File: config.mk
export PLATFORM = asap7
export DESIGN_NAME = req_arbiter_flat
export DESIGN_NICKNAME = d
export VERILOG_FILES = /design/src/rtl/req_arbiter_if.sv /design/src/rtl/req_arbiter.sv /design/src/flat_wrapper.sv
export SDC_FILE = /design/constraint.sdc
export NUM_CORES = 1
export LEC_CHECK = 0
export BUFFER_PORTS_ARGS = -buffer_cell BUFx2_ASAP7_75t_R
export CORE_MARGIN = 0.5
export CORE_UTILIZATION = 50
export CORNER = WC
export CTS_CLUSTER_SIZE = 28
export DETAILED_ROUTE_END_ITERATION = 8
export PLACE_DENSITY = 0.79
export RECOVER_POWER = 25
export SETUP_SLACK_MARGIN = 5.0
export SLEW_MARGIN = 30
export SYNTH_ARGS = -nofsm -noshare
export SYNTH_HDL_FRONTEND = slang
export SYNTH_SLANG_ARGS = --single-unit
File: constraint.sdc
# times in ps, capacitances in fF
create_clock -name clk -period 320 [get_ports clk]
set_input_delay 0 -clock clk [delete_from_list [all_inputs] [get_ports clk]]
set_output_delay 0 -clock clk [all_outputs]
set_load 2 [all_outputs]
File: src/rtl/req_arbiter_if.sv
// Handshake and command bus between the two request clients, the arbiter
// and the downstream command FSM.
interface req_arbiter_if #(
  parameter int AW = 16,
  parameter int DW = 16
);
  logic          wr_valid;
  logic          wr_ready;
  logic [AW-1:0] wr_addr;
  logic [DW-1:0] wr_data;
  logic          rd_valid;
  logic          rd_ready;
  logic [AW-1:0] rd_addr;
  logic          wr_req;
  logic          rd_req;
  logic [AW-1:0] req_addr;
  logic [DW-1:0] req_data;
  logic          busy;

  // Client / FSM side: drives requests, observes ready and issue pulses
  modport master (
    output wr_valid, wr_addr, wr_data, rd_valid, rd_addr,
    input  wr_ready, rd_ready, wr_req, rd_req, req_addr, req_data, busy
  );

  // Arbiter side
  modport slave (
    input  wr_valid, wr_addr, wr_data, rd_valid, rd_addr,
    output wr_ready, rd_ready, wr_req, rd_req, req_addr, req_data, busy
  );
endinterface

File: src/rtl/req_arbiter.sv
// Round-robin write/read request arbiter with one-entry holding slot per
// client and a guard window between issue pulses so the command FSM is
// never handed a new request while it is mid-sequence.
module req_arbiter #(
  parameter int AW  = 16,
  parameter int DW  = 16,
  parameter int GAP = 3
) (
  input  logic         clk,
  input  logic         rst_n,
  req_arbiter_if.slave bus
);

  localparam int CW = $clog2(GAP) + 1;

  typedef enum logic [1:0] {IDLE, ISSUE, HOLD} state_t;

  state_t        r_state;
  logic [CW-1:0] r_holdCnt;
  logic          r_lastGrantRd;
  logic          r_grantWr;

  logic          r_wrPending;
  logic          r_wrReady;
  logic [AW-1:0] r_wrAddr;
  logic [DW-1:0] r_wrData;
  logic          r_rdPending;
  logic          r_rdReady;
  logic [AW-1:0] r_rdAddr;

  logic          r_wrReq;
  logic          r_rdReq;
  logic [AW-1:0] r_reqAddr;
  logic [DW-1:0] r_reqData;
  logic          r_busy;

  logic          w_wrTake;
  logic          w_rdTake;
  logic          w_wrPendNext;
  logic          w_rdPendNext;
  logic          w_pickWr;

  // Slot capture/release and the round-robin choice between pending slots
  always_comb begin
    w_wrTake     = bus.wr_valid & r_wrReady;
    w_rdTake     = bus.rd_valid & r_rdReady;
    w_wrPendNext = w_wrTake | (r_wrPending & ~((r_state == ISSUE) & r_grantWr));
    w_rdPendNext = w_rdTake | (r_rdPending & ~((r_state == ISSUE) & ~r_grantWr));
    w_pickWr     = r_wrPending & (~r_rdPending | r_lastGrantRd);
  end

  // Holding slots: ready is the registered inverse of the next pending flag
  always_ff @(posedge clk) begin
    if (!rst_n) begin
      r_wrPending <= 1'b0;
      r_wrReady   <= 1'b0;
      r_wrAddr    <= '0;
      r_wrData    <= '0;
      r_rdPending <= 1'b0;
      r_rdReady   <= 1'b0;
      r_rdAddr    <= '0;
    end else begin
      r_wrPending <= w_wrPendNext;
      r_wrReady   <= ~w_wrPendNext;
      r_rdPending <= w_rdPendNext;
      r_rdReady   <= ~w_rdPendNext;
      if (w_wrTake) begin
        r_wrAddr <= bus.wr_addr;
        r_wrData <= bus.wr_data;
      end
      if (w_rdTake) begin
        r_rdAddr <= bus.rd_addr;
      end
    end
  end

  // Arbitration FSM with registered issue pulses, command bus and busy flag
  always_ff @(posedge clk) begin
    if (!rst_n) begin
      r_state       <= IDLE;
      r_holdCnt     <= '0;
      r_lastGrantRd <= 1'b1;
      r_grantWr     <= 1'b0;
      r_wrReq       <= 1'b0;
      r_rdReq       <= 1'b0;
      r_reqAddr     <= '0;
      r_reqData     <= '0;
      r_busy        <= 1'b0;
    end else begin
      r_wrReq <= 1'b0;
      r_rdReq <= 1'b0;
      case (r_state)
        IDLE: begin
          if (r_wrPending | r_rdPending) begin
            r_state       <= ISSUE;
            r_busy        <= 1'b1;
            r_grantWr     <= w_pickWr;
            r_lastGrantRd <= ~w_pickWr;
            r_wrReq       <= w_pickWr;
            r_rdReq       <= ~w_pickWr;
            r_reqAddr     <= w_pickWr ? r_wrAddr : r_rdAddr;
            r_reqData     <= w_pickWr ? r_wrData : '0;
          end
        end
        ISSUE: begin
          r_state   <= HOLD;
          r_holdCnt <= CW'(GAP - 2);
          r_busy    <= 1'b1;
        end
        HOLD: begin
          if (r_holdCnt == '0) begin
            r_state <= IDLE;
            r_busy  <= 1'b0;
          end else begin
            r_holdCnt <= r_holdCnt - CW'(1);
          end
        end
        default: begin
          r_state <= IDLE;
          r_busy  <= 1'b0;
        end
      endcase
    end
  end

  assign bus.wr_ready = r_wrReady;
  assign bus.rd_ready = r_rdReady;
  assign bus.wr_req   = r_wrReq;
  assign bus.rd_req   = r_rdReq;
  assign bus.req_addr = r_reqAddr;
  assign bus.req_data = r_reqData;
  assign bus.busy     = r_busy;

endmodule
File: src/flat_wrapper.sv
// flat-port wrapper written by rule: the top's interface ports become plain ports
module req_arbiter_flat 
#(
  parameter int AW  = 16,
  parameter int DW  = 16,
  parameter int GAP = 3
)
  (clk, rst_n, bus_wr_valid, bus_wr_addr, bus_wr_data, bus_rd_valid, bus_rd_addr, bus_wr_ready, bus_rd_ready, bus_wr_req, bus_rd_req, bus_req_addr, bus_req_data, bus_busy);
  req_arbiter_if #(.AW(AW), .DW(DW)) bus_i ();
  input  logic clk;
  input  logic rst_n;
  input wire logic [$bits(bus_i.wr_valid)-1:0] bus_wr_valid;
  input wire logic [$bits(bus_i.wr_addr)-1:0] bus_wr_addr;
  input wire logic [$bits(bus_i.wr_data)-1:0] bus_wr_data;
  input wire logic [$bits(bus_i.rd_valid)-1:0] bus_rd_valid;
  input wire logic [$bits(bus_i.rd_addr)-1:0] bus_rd_addr;
  output wire logic [$bits(bus_i.wr_ready)-1:0] bus_wr_ready;
  output wire logic [$bits(bus_i.rd_ready)-1:0] bus_rd_ready;
  output wire logic [$bits(bus_i.wr_req)-1:0] bus_wr_req;
  output wire logic [$bits(bus_i.rd_req)-1:0] bus_rd_req;
  output wire logic [$bits(bus_i.req_addr)-1:0] bus_req_addr;
  output wire logic [$bits(bus_i.req_data)-1:0] bus_req_data;
  output wire logic [$bits(bus_i.busy)-1:0] bus_busy;
  assign bus_i.wr_valid = bus_wr_valid;
  assign bus_i.wr_addr = bus_wr_addr;
  assign bus_i.wr_data = bus_wr_data;
  assign bus_i.rd_valid = bus_rd_valid;
  assign bus_i.rd_addr = bus_rd_addr;
  assign bus_wr_ready = bus_i.wr_ready;
  assign bus_rd_ready = bus_i.rd_ready;
  assign bus_wr_req = bus_i.wr_req;
  assign bus_rd_req = bus_i.rd_req;
  assign bus_req_addr = bus_i.req_addr;
  assign bus_req_data = bus_i.req_data;
  assign bus_busy = bus_i.busy;
  req_arbiter #(.AW(AW), .DW(DW), .GAP(GAP)) u_core (.clk(clk), .rst_n(rst_n), .bus(bus_i));
endmodule
==> results of run 1 <==
-- worst max-delay path: cells and delay by family (launching register included) --
kind,cells,cell delay (ps)
buf+inv,2,92
simple gates,1,26
flops,1,102
compound gates,2,78
-- cells by family after synthesis --
group | synth area share
AOI/OAI and AO/OA | 0.2356
buffers and inverters | 0.1400
and+or+nand+nor | 0.1612
DFF | 0.4633
-- what timing repair did --
item                                    4_1_cts  5_1_grt
hold buffers                                114       27
endpoints found under the hold margin        65       26
pin swaps                                     2        8
endpoints found under the setup margin       31       44
setup buffers                                 1        4
resized for setup                             5        7
-- layout make-up --
class | count | area [sq um] | share of cell area
Tap cell | 80 | 2.333 | 0.03021
Inverter | 45 | 2.027 | 0.02625
Clock inverter | 3 | 0.7144 | 0.009252
Timing Repair Buffer | 254 | 19.27 | 0.2496
Multi-Input combinational cell | 216 | 23.49 | 0.3042
Clock buffer | 13 | 1.968 | 0.02549
Sequential cell | 94 | 27.41 | 0.3550
-- final timing paths --
kind / startpoint / endpoint / depth (start not counted)
worst max-delay path: u_core.r_rdPending$_SDFF_PN0_ / u_core.r_lastGrantRd$_SDFFE_PN1P_ / 5
worst min-delay path: bus_wr_addr[0] / u_core.r_wrAddr[0]$_SDFFE_PN0P_ / 4
worst max register to register: u_core.r_rdPending$_SDFF_PN0_ / u_core.r_lastGrantRd$_SDFFE_PN1P_ / 5
worst min register to register: u_core.r_wrAddr[13]$_SDFFE_PN0P_ / u_core.bus.req_addr[13]$_SDFFE_PN0P_ / 2
-- cells in the mapped netlist, drive strengths merged --
cell	instances
NOR2	7
NAND2	53
OR2	16
AND2	23
DFFHQN	94
AO21	2
INV	45
AO32	1
AND4	2
OR3	3
OAI21	2
OA222	1
OAI22	16
OA22	15
AOI21	16
AO211	1
OA211	50
OA21	2
AO221	1
AOI211	1
BUF	78
AO22	2
AND3	2
-- per-layer routing --
layer	GRT usage	vias to the layer above
M1	-	1764
M2	0.2164	2294
M5	0.03185	0
M4	0.02590	65
M3	0.1993	203
M6	0	0
M7	0	-
-- state kept, by name, indices dropped and copies added (netlist names), 2 cells and up --
| register | flops |
|---|---|
| u_core.r_state | 2 |
| u_core.bus.req_data | 16 |
| u_core.r_wrData | 16 |
| u_core.r_rdAddr | 16 |
| u_core.r_holdCnt | 3 |
| u_core.bus.req_addr | 16 |
| u_core.r_wrAddr | 16 |
-- stage by stage --
step	hold slack [ps]	util	power [W]	setup slack [ps]
6_report	2.625	0.6620	0.0006183	0.3525
5_1_grt	0.2031	0.6620	0.0006344	-7.819
4_1_cts	-45.88	0.6408	0.0006123	2.113
3_5_place_dp	55.96	0.5448	0.0004070	0.9974
3_3_place_gp	55.73	0.5448	0.0004058	10.48
2_1_floorplan	29.05	-	0.0003978	2.795
-- report_power, final --
part / internal [W] / total [W] / switching, W
combinational: 0.0000646 / 0.000116 / 0.0000505
clock: 0.0000998 / 0.000195 / 0.0000947
sequential: 0.000295 / 0.000308 / 0.0000122
total: 0.000460 / 0.000618 / 0.000157
==> results_dict.tcl, run 1 <==
set metrics [dict create \
    outcome "completed" \
    crit_type "flop to flop" \
    place_hpwl_um 688.9 \
    num-nets-final 672 \
    slew-limit-headroom 0.4159 \
    finalSetupViolCount 0 \
    remaining_drc_errors 0 \
    fin_skew_ps 6.372 \
    grt_setup_unrepaired "true" \
    fin_area_sq_um 77.22 \
    vias 4326 \
    arrival_ps 394 \
    cp_max_fo 11 \
    final_cells 705 \
    m4WireLength_um 70 \
    yosys_warnings 1 \
    grt_max_degree 50 \
    min_path_type "primary input to flop" \
    clkLatencyLatePin_ps 95 \
    crit_required_ps 395 \
    ys_types 29 \
    place_area_sq_um 63.54 \
    firstDrtPassIters 4 \
    yosys.area.top_type "DFFHQNx1" \
    grt_pass1_vias 4065 \
    die_area_sq_um 141.1 \
    io-pin-count 89 \
    synth_area_leaders "DFFHQNx1, OA211x2, NAND2x1" \
    ir_worst_vdd_v 0.005434 \
    syn_area_sq_um 59.17 \
    final_antenna_net_count 0 \
    cp_slowest_stage_delay_ps 102 \
    wire_per_inst_um 1.579 \
    grt_pass1_wl_mm 1.756 \
    gr-total-overflow 0 \
    yosys_register_bits 94 \
    reg2reg_setup_slack_ps 0.4 \
    synth.top_cell.area_share 0.4633 \
    dp_cells 543 \
    tightestPinTransition_ps 186.9 \
    cp-end-kind "flop" \
    fill_cells 521 \
    crit_path_top_delay_cell "DFFHQNx1" \
    port_buffers 88 \
    fp.coreArea_sq_um 116.6 \
    rows 40 \
    fin_crit_ps 319.6 \
    cts_sinks 94 \
    cts.clk_slew.worst_paths_ps 43 \
    cts_made_buffers 9 \
    syn-num-nets 485 \
    cts_tree "built" \
    gp_congestion 0.5341 \
    routed_wirelength_mm 1.113 \
    cts_max_level 3 \
    critPathLaunchType "flop" \
    path_cells "BUFx3 -> AOI21x1 -> BUFx6f -> OA21x2 -> OR2x2" \
    cap_violations 0 \
    setup_tns_ps 0 \
    syn2layout_area_growth_pct 30.51 \
    highest_layer "M5" \
    wl_m3_um 565 \
    diodes 0 \
    slew_violations 0 \
    hold_viol_final 0 \
    cts_root_buffer "BUFx4" \
    drive_above_1_share 0.6176 \
    die_h_um 11.88 \
    total_leakage_power_nw 1021 \
    layout_common_cells "BUFx2, DFFHQNx1, NAND2x1, OA211x2, INVx1" \
    start_util 0.5073 \
    clock_path_buffers 2 \
    syn_avg_cell_area_sq_um 0.1366 \
    die-width_um 11.88 \
    ys_seq_area_frac 0.4633 \
    viasPerCell 6.136 \
    wl_m2_um 437 \
    syn_inst 433 \
    gr-usage-all-layers 0.09699 \
    max_freq_mhz 3128 \
    mostFrequentLayoutCell "BUFx2" \
    drt-initial-drc-count 96 \
    pwr_density_cell_nw_per_um2 8007 \
    period_share 0.9989 \
]
Note: power is estimated with default switching activity, not from simulation.
==> run 2, diff against run 1 <==
--- a/config.mk
+++ b/config.mk
@@ -11,10 +11,11 @@
 export CORNER = WC
 export CTS_CLUSTER_SIZE = 28
 export DETAILED_ROUTE_END_ITERATION = 8
-export PLACE_DENSITY = 0.79
+export PLACE_DENSITY = 0.83
 export RECOVER_POWER = 25
 export SETUP_SLACK_MARGIN = 5.0
 export SLEW_MARGIN = 30
 export SYNTH_ARGS = -nofsm -noshare
 export SYNTH_HDL_FRONTEND = slang
 export SYNTH_SLANG_ARGS = --single-unit
+export TNS_END_PERCENT = 30
==> results_dict.tcl, run 2 (same netlist as run 1, synthesis figures left out) <==
set metrics [dict create \
    gr-usage-all-layers 0.09862 \
    slew_violations 0 \
    fill_cells 513 \
    crit_required_ps 393 \
    final_antenna_net_count 0 \
    place_hpwl_um 659.9 \
    start_util 0.5073 \
    place_area_sq_um 63.74 \
    remaining_drc_errors 0 \
    io-pin-count 89 \
    syn2layout_area_growth_pct 29.47 \
    outcome "completed" \
    ff2ff_path_depth 5 \
    gr-total-overflow 0 \
    power_w 0.0006103 \
    rows 40 \
    hp-start "bus_wr_data[5]" \
    drive_above_1_share 0.6125 \
    holdPathStages 4 \
    pwr_density_cell_nw_per_um2 7967 \
    r2r_end "u_core.bus.req_addr[14]$_SDFFE_PN0P_" \
    fin_area_sq_um 76.60 \
    hold_viol_final 0 \
    tightestPinTransition_ps 125.1 \
    fin_skew_ps 6.808 \
    cts_sinks 94 \
    max_freq_mhz 3152 \
    min_to "u_core.r_wrData[5]$_SDFFE_PN0P_" \
    die_h_um 11.88 \
    viasPerCell 6.134 \
    grt_pass1_wl_mm 1.781 \
    crit_type "flop to flop" \
    multi_input_area_sq_um 23.47 \
    cts_tree "built" \
    fin_ws_ps 2.721 \
    critPathLaunchType "flop" \
    firstDrtPassIters 3 \
    clkLatencyLatePin_ps 95 \
    slew-limit-headroom 0.6092 \
    reg2reg_setup_slack_ps 3 \
    routed_wirelength_mm 1.140 \
    die_area_sq_um 141.1 \
    clock_path_buffers 2 \
    cts_max_level 3 \
    port_buffers 88 \
    fin_crit_ps 317.3 \
    m4_usage 0.02561 \
    seqCellArea_sq_um 27.41 \
    cap_violations 0 \
    vias 4306 \
    total_leakage_power_nw 1011 \
    cts.clk_slew.worst_paths_ps 39 \
    min_path_type "primary input to flop" \
    dp_cells 541 \
    cp_max_fo 7 \
    die-width_um 11.88 \
    wire_per_inst_um 1.624 \
    timing.rr.start "u_core.r_state[0]$_SDFFE_PN0P_" \
    gp_congestion 0.5356 \
    cts_made_buffers 9 \
    ir_worst_vdd_v 0.004541 \
    grtUsagem3 0.2051 \
    layout_common_cells "BUFx2, DFFHQNx1, NAND2x1, OA211x2, INVx1" \
    finalSetupViolCount 0 \
    grt_setup_unrepaired "true" \
    grt_most_used_layer "M2" \
    mostFrequentLayoutCell "BUFx2" \
    final_cells 702 \
    period_share 0.9915 \
    arrival_ps 390 \
    grt_max_degree 46 \
    num-nets-final 670 \
    diodes 0 \
    drt-initial-drc-count 89 \
    fp.coreArea_sq_um 116.6 \
    m2_usage 0.2166 \
    final_util 0.6568 \
    pre_cts_ws_ps 11.30 \
    grt_pass1_vias 4096 \
    cp-end-kind "flop" \
    cts_root_buffer "BUFx4" \
]
==> run 2: cell types whose count changed in the layout (fill, tap and decap cells not counted), moves of 2 or more <==
cell,delta
BUFx10,-3
BUFx2,-2
CKINVDCx5p33,-2
BUFx6f,+2
==> run 2: power breakdown <==
| group | total (W) | internal, W | leakage [nW] | switching, W |
|---|---|---|---|---|
| clock | 0.000188 | 0.0000968 | 40.4 | 0.0000909 |
| sequential | 0.000308 | 0.000295 | 250 | 0.0000119 |
| combinational | 0.000115 | 0.0000634 | 721 | 0.0000507 |
| total | 0.000610 | 0.000456 | 1010 | 0.000154 |
==> run 2: final cells by class <==
cell class	instances	area share
flip-flops and latches	94	0.3578
well taps	80	0.03045
clock buffers	12	0.02493
multi-input cells	216	0.3064
clock inverters	3	0.003236
repair buffers	252	0.2509
inverters	45	0.02627
==> run 2: worst max-delay path, stage by stage, from the launching register on <==
cell and delay [ps]:
DFFHQNx1 104, NAND2x2 28, OR3x1 62, BUFx3 44, OR2x2 40, AOI21x1 17
==> run 2: worst max-delay path by stage <==
stage	startpoint	to	slack, ps	depth (start not counted)
2_1_floorplan	u_core.r_state[0]$_SDFFE_PN0P_	u_core.bus.req_addr[10]$_SDFFE_PN0P_	3	6
3_3_place_gp	u_core.r_state[1]$_SDFFE_PN0P_	u_core.bus.wr_ready$_SDFF_PN0_	17	5
3_5_place_dp	u_core.r_state[1]$_SDFFE_PN0P_	u_core.r_holdCnt[0]$_SDFFE_PN0P_	11	4
4_1_cts	u_core.r_state[1]$_SDFFE_PN0P_	u_core.r_holdCnt[0]$_SDFFE_PN0P_	6	4
5_1_grt	u_core.r_state[0]$_SDFFE_PN0P_	u_core.bus.req_addr[2]$_SDFFE_PN0P_	-2	5
6_report	u_core.r_state[0]$_SDFFE_PN0P_	u_core.bus.req_addr[14]$_SDFFE_PN0P_	3	5
==> run 2: repair_timing <==
item / 4_1_cts / 5_1_grt
hold buffers: 113 / 29
pin swaps: 1 / 14
setup endpoints to repair: 1 / 40
setup buffers: 0 / 3
gates resized for setup: 0 / 4
endpoints found under the hold margin: 75 / 29
gates cloned: 0 / 1
==> run 2: metal layers <==
metal / wire length [um] / up-vias
M1: - / 1759
M2: 422 / 2266
M3: 597 / 210
M4: 81 / 71
M5: 38 / 0
M6: 0 / 0
M7: 0 / -
==> run 2: metrics by stage <==
step                      hold WS [ps]  TNS [ps]
final                            5.808         0
after global routing           -0.1052    -11.63
after CTS                       -14.91         0
after detailed placement         56.08         0
after global placement           55.73         0
after floorplan                  29.05         0
==> run 3, diff against run 2 <==
--- a/config.mk
+++ b/config.mk
@@ -7,11 +7,11 @@
 export LEC_CHECK = 0
 export BUFFER_PORTS_ARGS = -buffer_cell BUFx2_ASAP7_75t_R
 export CORE_MARGIN = 0.5
-export CORE_UTILIZATION = 50
+export CORE_UTILIZATION = 55
 export CORNER = WC
 export CTS_CLUSTER_SIZE = 28
 export DETAILED_ROUTE_END_ITERATION = 8
-export PLACE_DENSITY = 0.83
+export PLACE_DENSITY = 0.86
 export RECOVER_POWER = 25
 export SETUP_SLACK_MARGIN = 5.0
 export SLEW_MARGIN = 30
==> constraint.sdc (replaced) <==
# times in ps, capacitances in fF
create_clock -name clk -period 372 [get_ports clk]
set_input_delay 0 -clock clk [delete_from_list [all_inputs] [get_ports clk]]
set_output_delay 0 -clock clk [all_outputs]
set_load 2 [all_outputs]
==> results_dict.tcl, run 3 (same netlist as run 1, synthesis figures left out) <==
set metrics [dict create \
    drive_above_1_share 0.6134 \
    ir_worst_vdd_v 0.004124 \
    start_util 0.5591 \
    critPathLaunchType "flop" \
    grt_setup_unrepaired "false" \
    fin_crit_ps 354.9 \
    wire_per_inst_um 1.625 \
    p_clk_frac 0.352 \
    swShare 0.2378 \
    arrival_ps 433 \
    routed_wirelength_mm 1.141 \
    grt_pass1_wl_mm 1.755 \
    cts_made_buffers 9 \
    fp.coreArea_sq_um 105.8 \
    wl_m2_um 405 \
    pwr_density_cell_nw_per_um2 7303 \
    grt_max_degree 34 \
    cap_violations 0 \
    power_frac_seq 0.473 \
    cts_root_buffer "BUFx2" \
    finalSetupViolCount 0 \
    final_antenna_net_count 0 \
    gr-total-overflow 0 \
    crit_required_ps 450 \
    fin_skew_ps 11.36 \
    wl_m3_um 607 \
    die_area_sq_um 129.3 \
    gr-usage-all-layers 0.1069 \
    hold_viol_final 0 \
    grt_pass1_vias 4115 \
    clkLatencyLatePin_ps 106 \
    power_w 0.0005610 \
    layout_common_cells "BUFx2, DFFHQNx1, NAND2x1, OA211x2, INVx1" \
    die_h_um 11.37 \
    min_path_type "primary input to flop" \
    die-width_um 11.37 \
    remaining_drc_errors 0 \
    gp_congestion 0.5246 \
    outcome "completed" \
    rows 38 \
    cts_max_level 3 \
    crit_type "flop to flop" \
    cp_max_fo 12 \
    p_int_w 0.0004266 \
    tightestPinTransition_ps 183.0 \
    cts_tree "built" \
    combPwrFrac 0.175 \
    firstDrtPassIters 4 \
    slew_violations 0 \
    drt-initial-drc-count 105 \
    slew-limit-headroom 0.4281 \
    setup_tns_ps 0 \
    vias 4399 \
    num-nets-final 673 \
    syn2layout_area_growth_pct 29.84 \
    fill_cells 444 \
    clock_path_buffers 2 \
    cts.clk_slew.worst_paths_ps 67 \
    cts_sinks 94 \
    m4WireLength_um 86 \
    power.switching_w 0.0001334 \
    total_leakage_power_nw 1035 \
    port_buffers 88 \
    max_freq_mhz 2818 \
    viasPerCell 6.266 \
    mostFrequentLayoutCell "BUFx2" \
    holdPathStages 6 \
    diodes 0 \
    cp-end-kind "flop" \
    place_hpwl_um 658.7 \
    period_share 0.9540 \
    io-pin-count 89 \
    ff2ff_path_depth 4 \
]
run 3: metal layers:
layer	share of wire	GRT usage	vias to the layer above
M1	-	-	1766
M4	0.075	0.02463	61
M7	0	0	-
M5	0.037	0.03634	0
M2	0.35	0.2272	2317
M3	0.53	0.2306	255
M6	0	0	0
run 3: power by group through the flow:
stage	clock, W	combinational [W]	sequential, W
finish	0.000197	0.0000982	0.000265
global route	0.000205	0.000103	0.000266
CTS	0.000198	0.0000895	0.000265
detailed placement	0	0.0000724	0.000275
global placement	0	0.0000716	0.000275
floorplan	0	0.0000688	0.000273
run 3: stage by stage:
| stage | utilization | instances | hold WS [ps] | setup slack [ps] | instance area (sq um) |
|---|---|---|---|---|---|
| 2_1_floorplan | - | 433 | 29.05 | 50.48 | 59.17 |
| 3_3_place_gp | 0.5925 | 531 | 55.74 | 27.83 | 62.69 |
| 3_5_place_dp | 0.5925 | 531 | 56.00 | 20.33 | 62.69 |
| 4_1_cts | 0.6954 | 658 | -68.01 | 7.588 | 73.59 |
| 5_1_grt | 0.7260 | 702 | 0.1056 | 5.259 | 76.82 |
| 6_report | 0.7260 | 702 | 7.053 | 17.11 | 76.82 |
run 3: area by class of cell:
cell class,count,area (sq um),share of cell area
clock buffers,16,2.799,0.03644
inverters,45,1.983,0.02581
multi-input cells,216,23.49,0.3058
flip-flops and latches,94,27.41,0.3568
well taps,76,2.216,0.02885
repair buffers,255,18.92,0.2463
run 3: worst max-delay path: stages (launching register included):
cell and delay [ps]:
DFFHQNx1 121, AOI21x1 66, BUFx2 72, OA22x2 50, AOI21x1 18
run 3: path summary, 6_finish.rpt:
| check | from | endpoint | slack, ps |
|---|---|---|---|
| setup / recovery | u_core.r_rdPending$_SDFF_PN0_ | u_core.bus.req_addr[8]$_SDFFE_PN0P_ | 17 |
| hold / removal | bus_wr_valid | u_core.bus.wr_ready$_SDFF_PN0_ | 7 |
| setup reg to reg | u_core.r_rdPending$_SDFF_PN0_ | u_core.bus.req_addr[8]$_SDFFE_PN0P_ | 17 |
| hold reg to reg | u_core.r_wrAddr[3]$_SDFFE_PN0P_ | u_core.bus.req_addr[3]$_SDFFE_PN0P_ | 95 |
run 3: what timing repair did:
action	CTS	global route
endpoints found under the hold margin	52	31
endpoints found under the setup margin	0	5
setup buffers	0	1
hold buffers	111	43
gates resized for setup	0	3
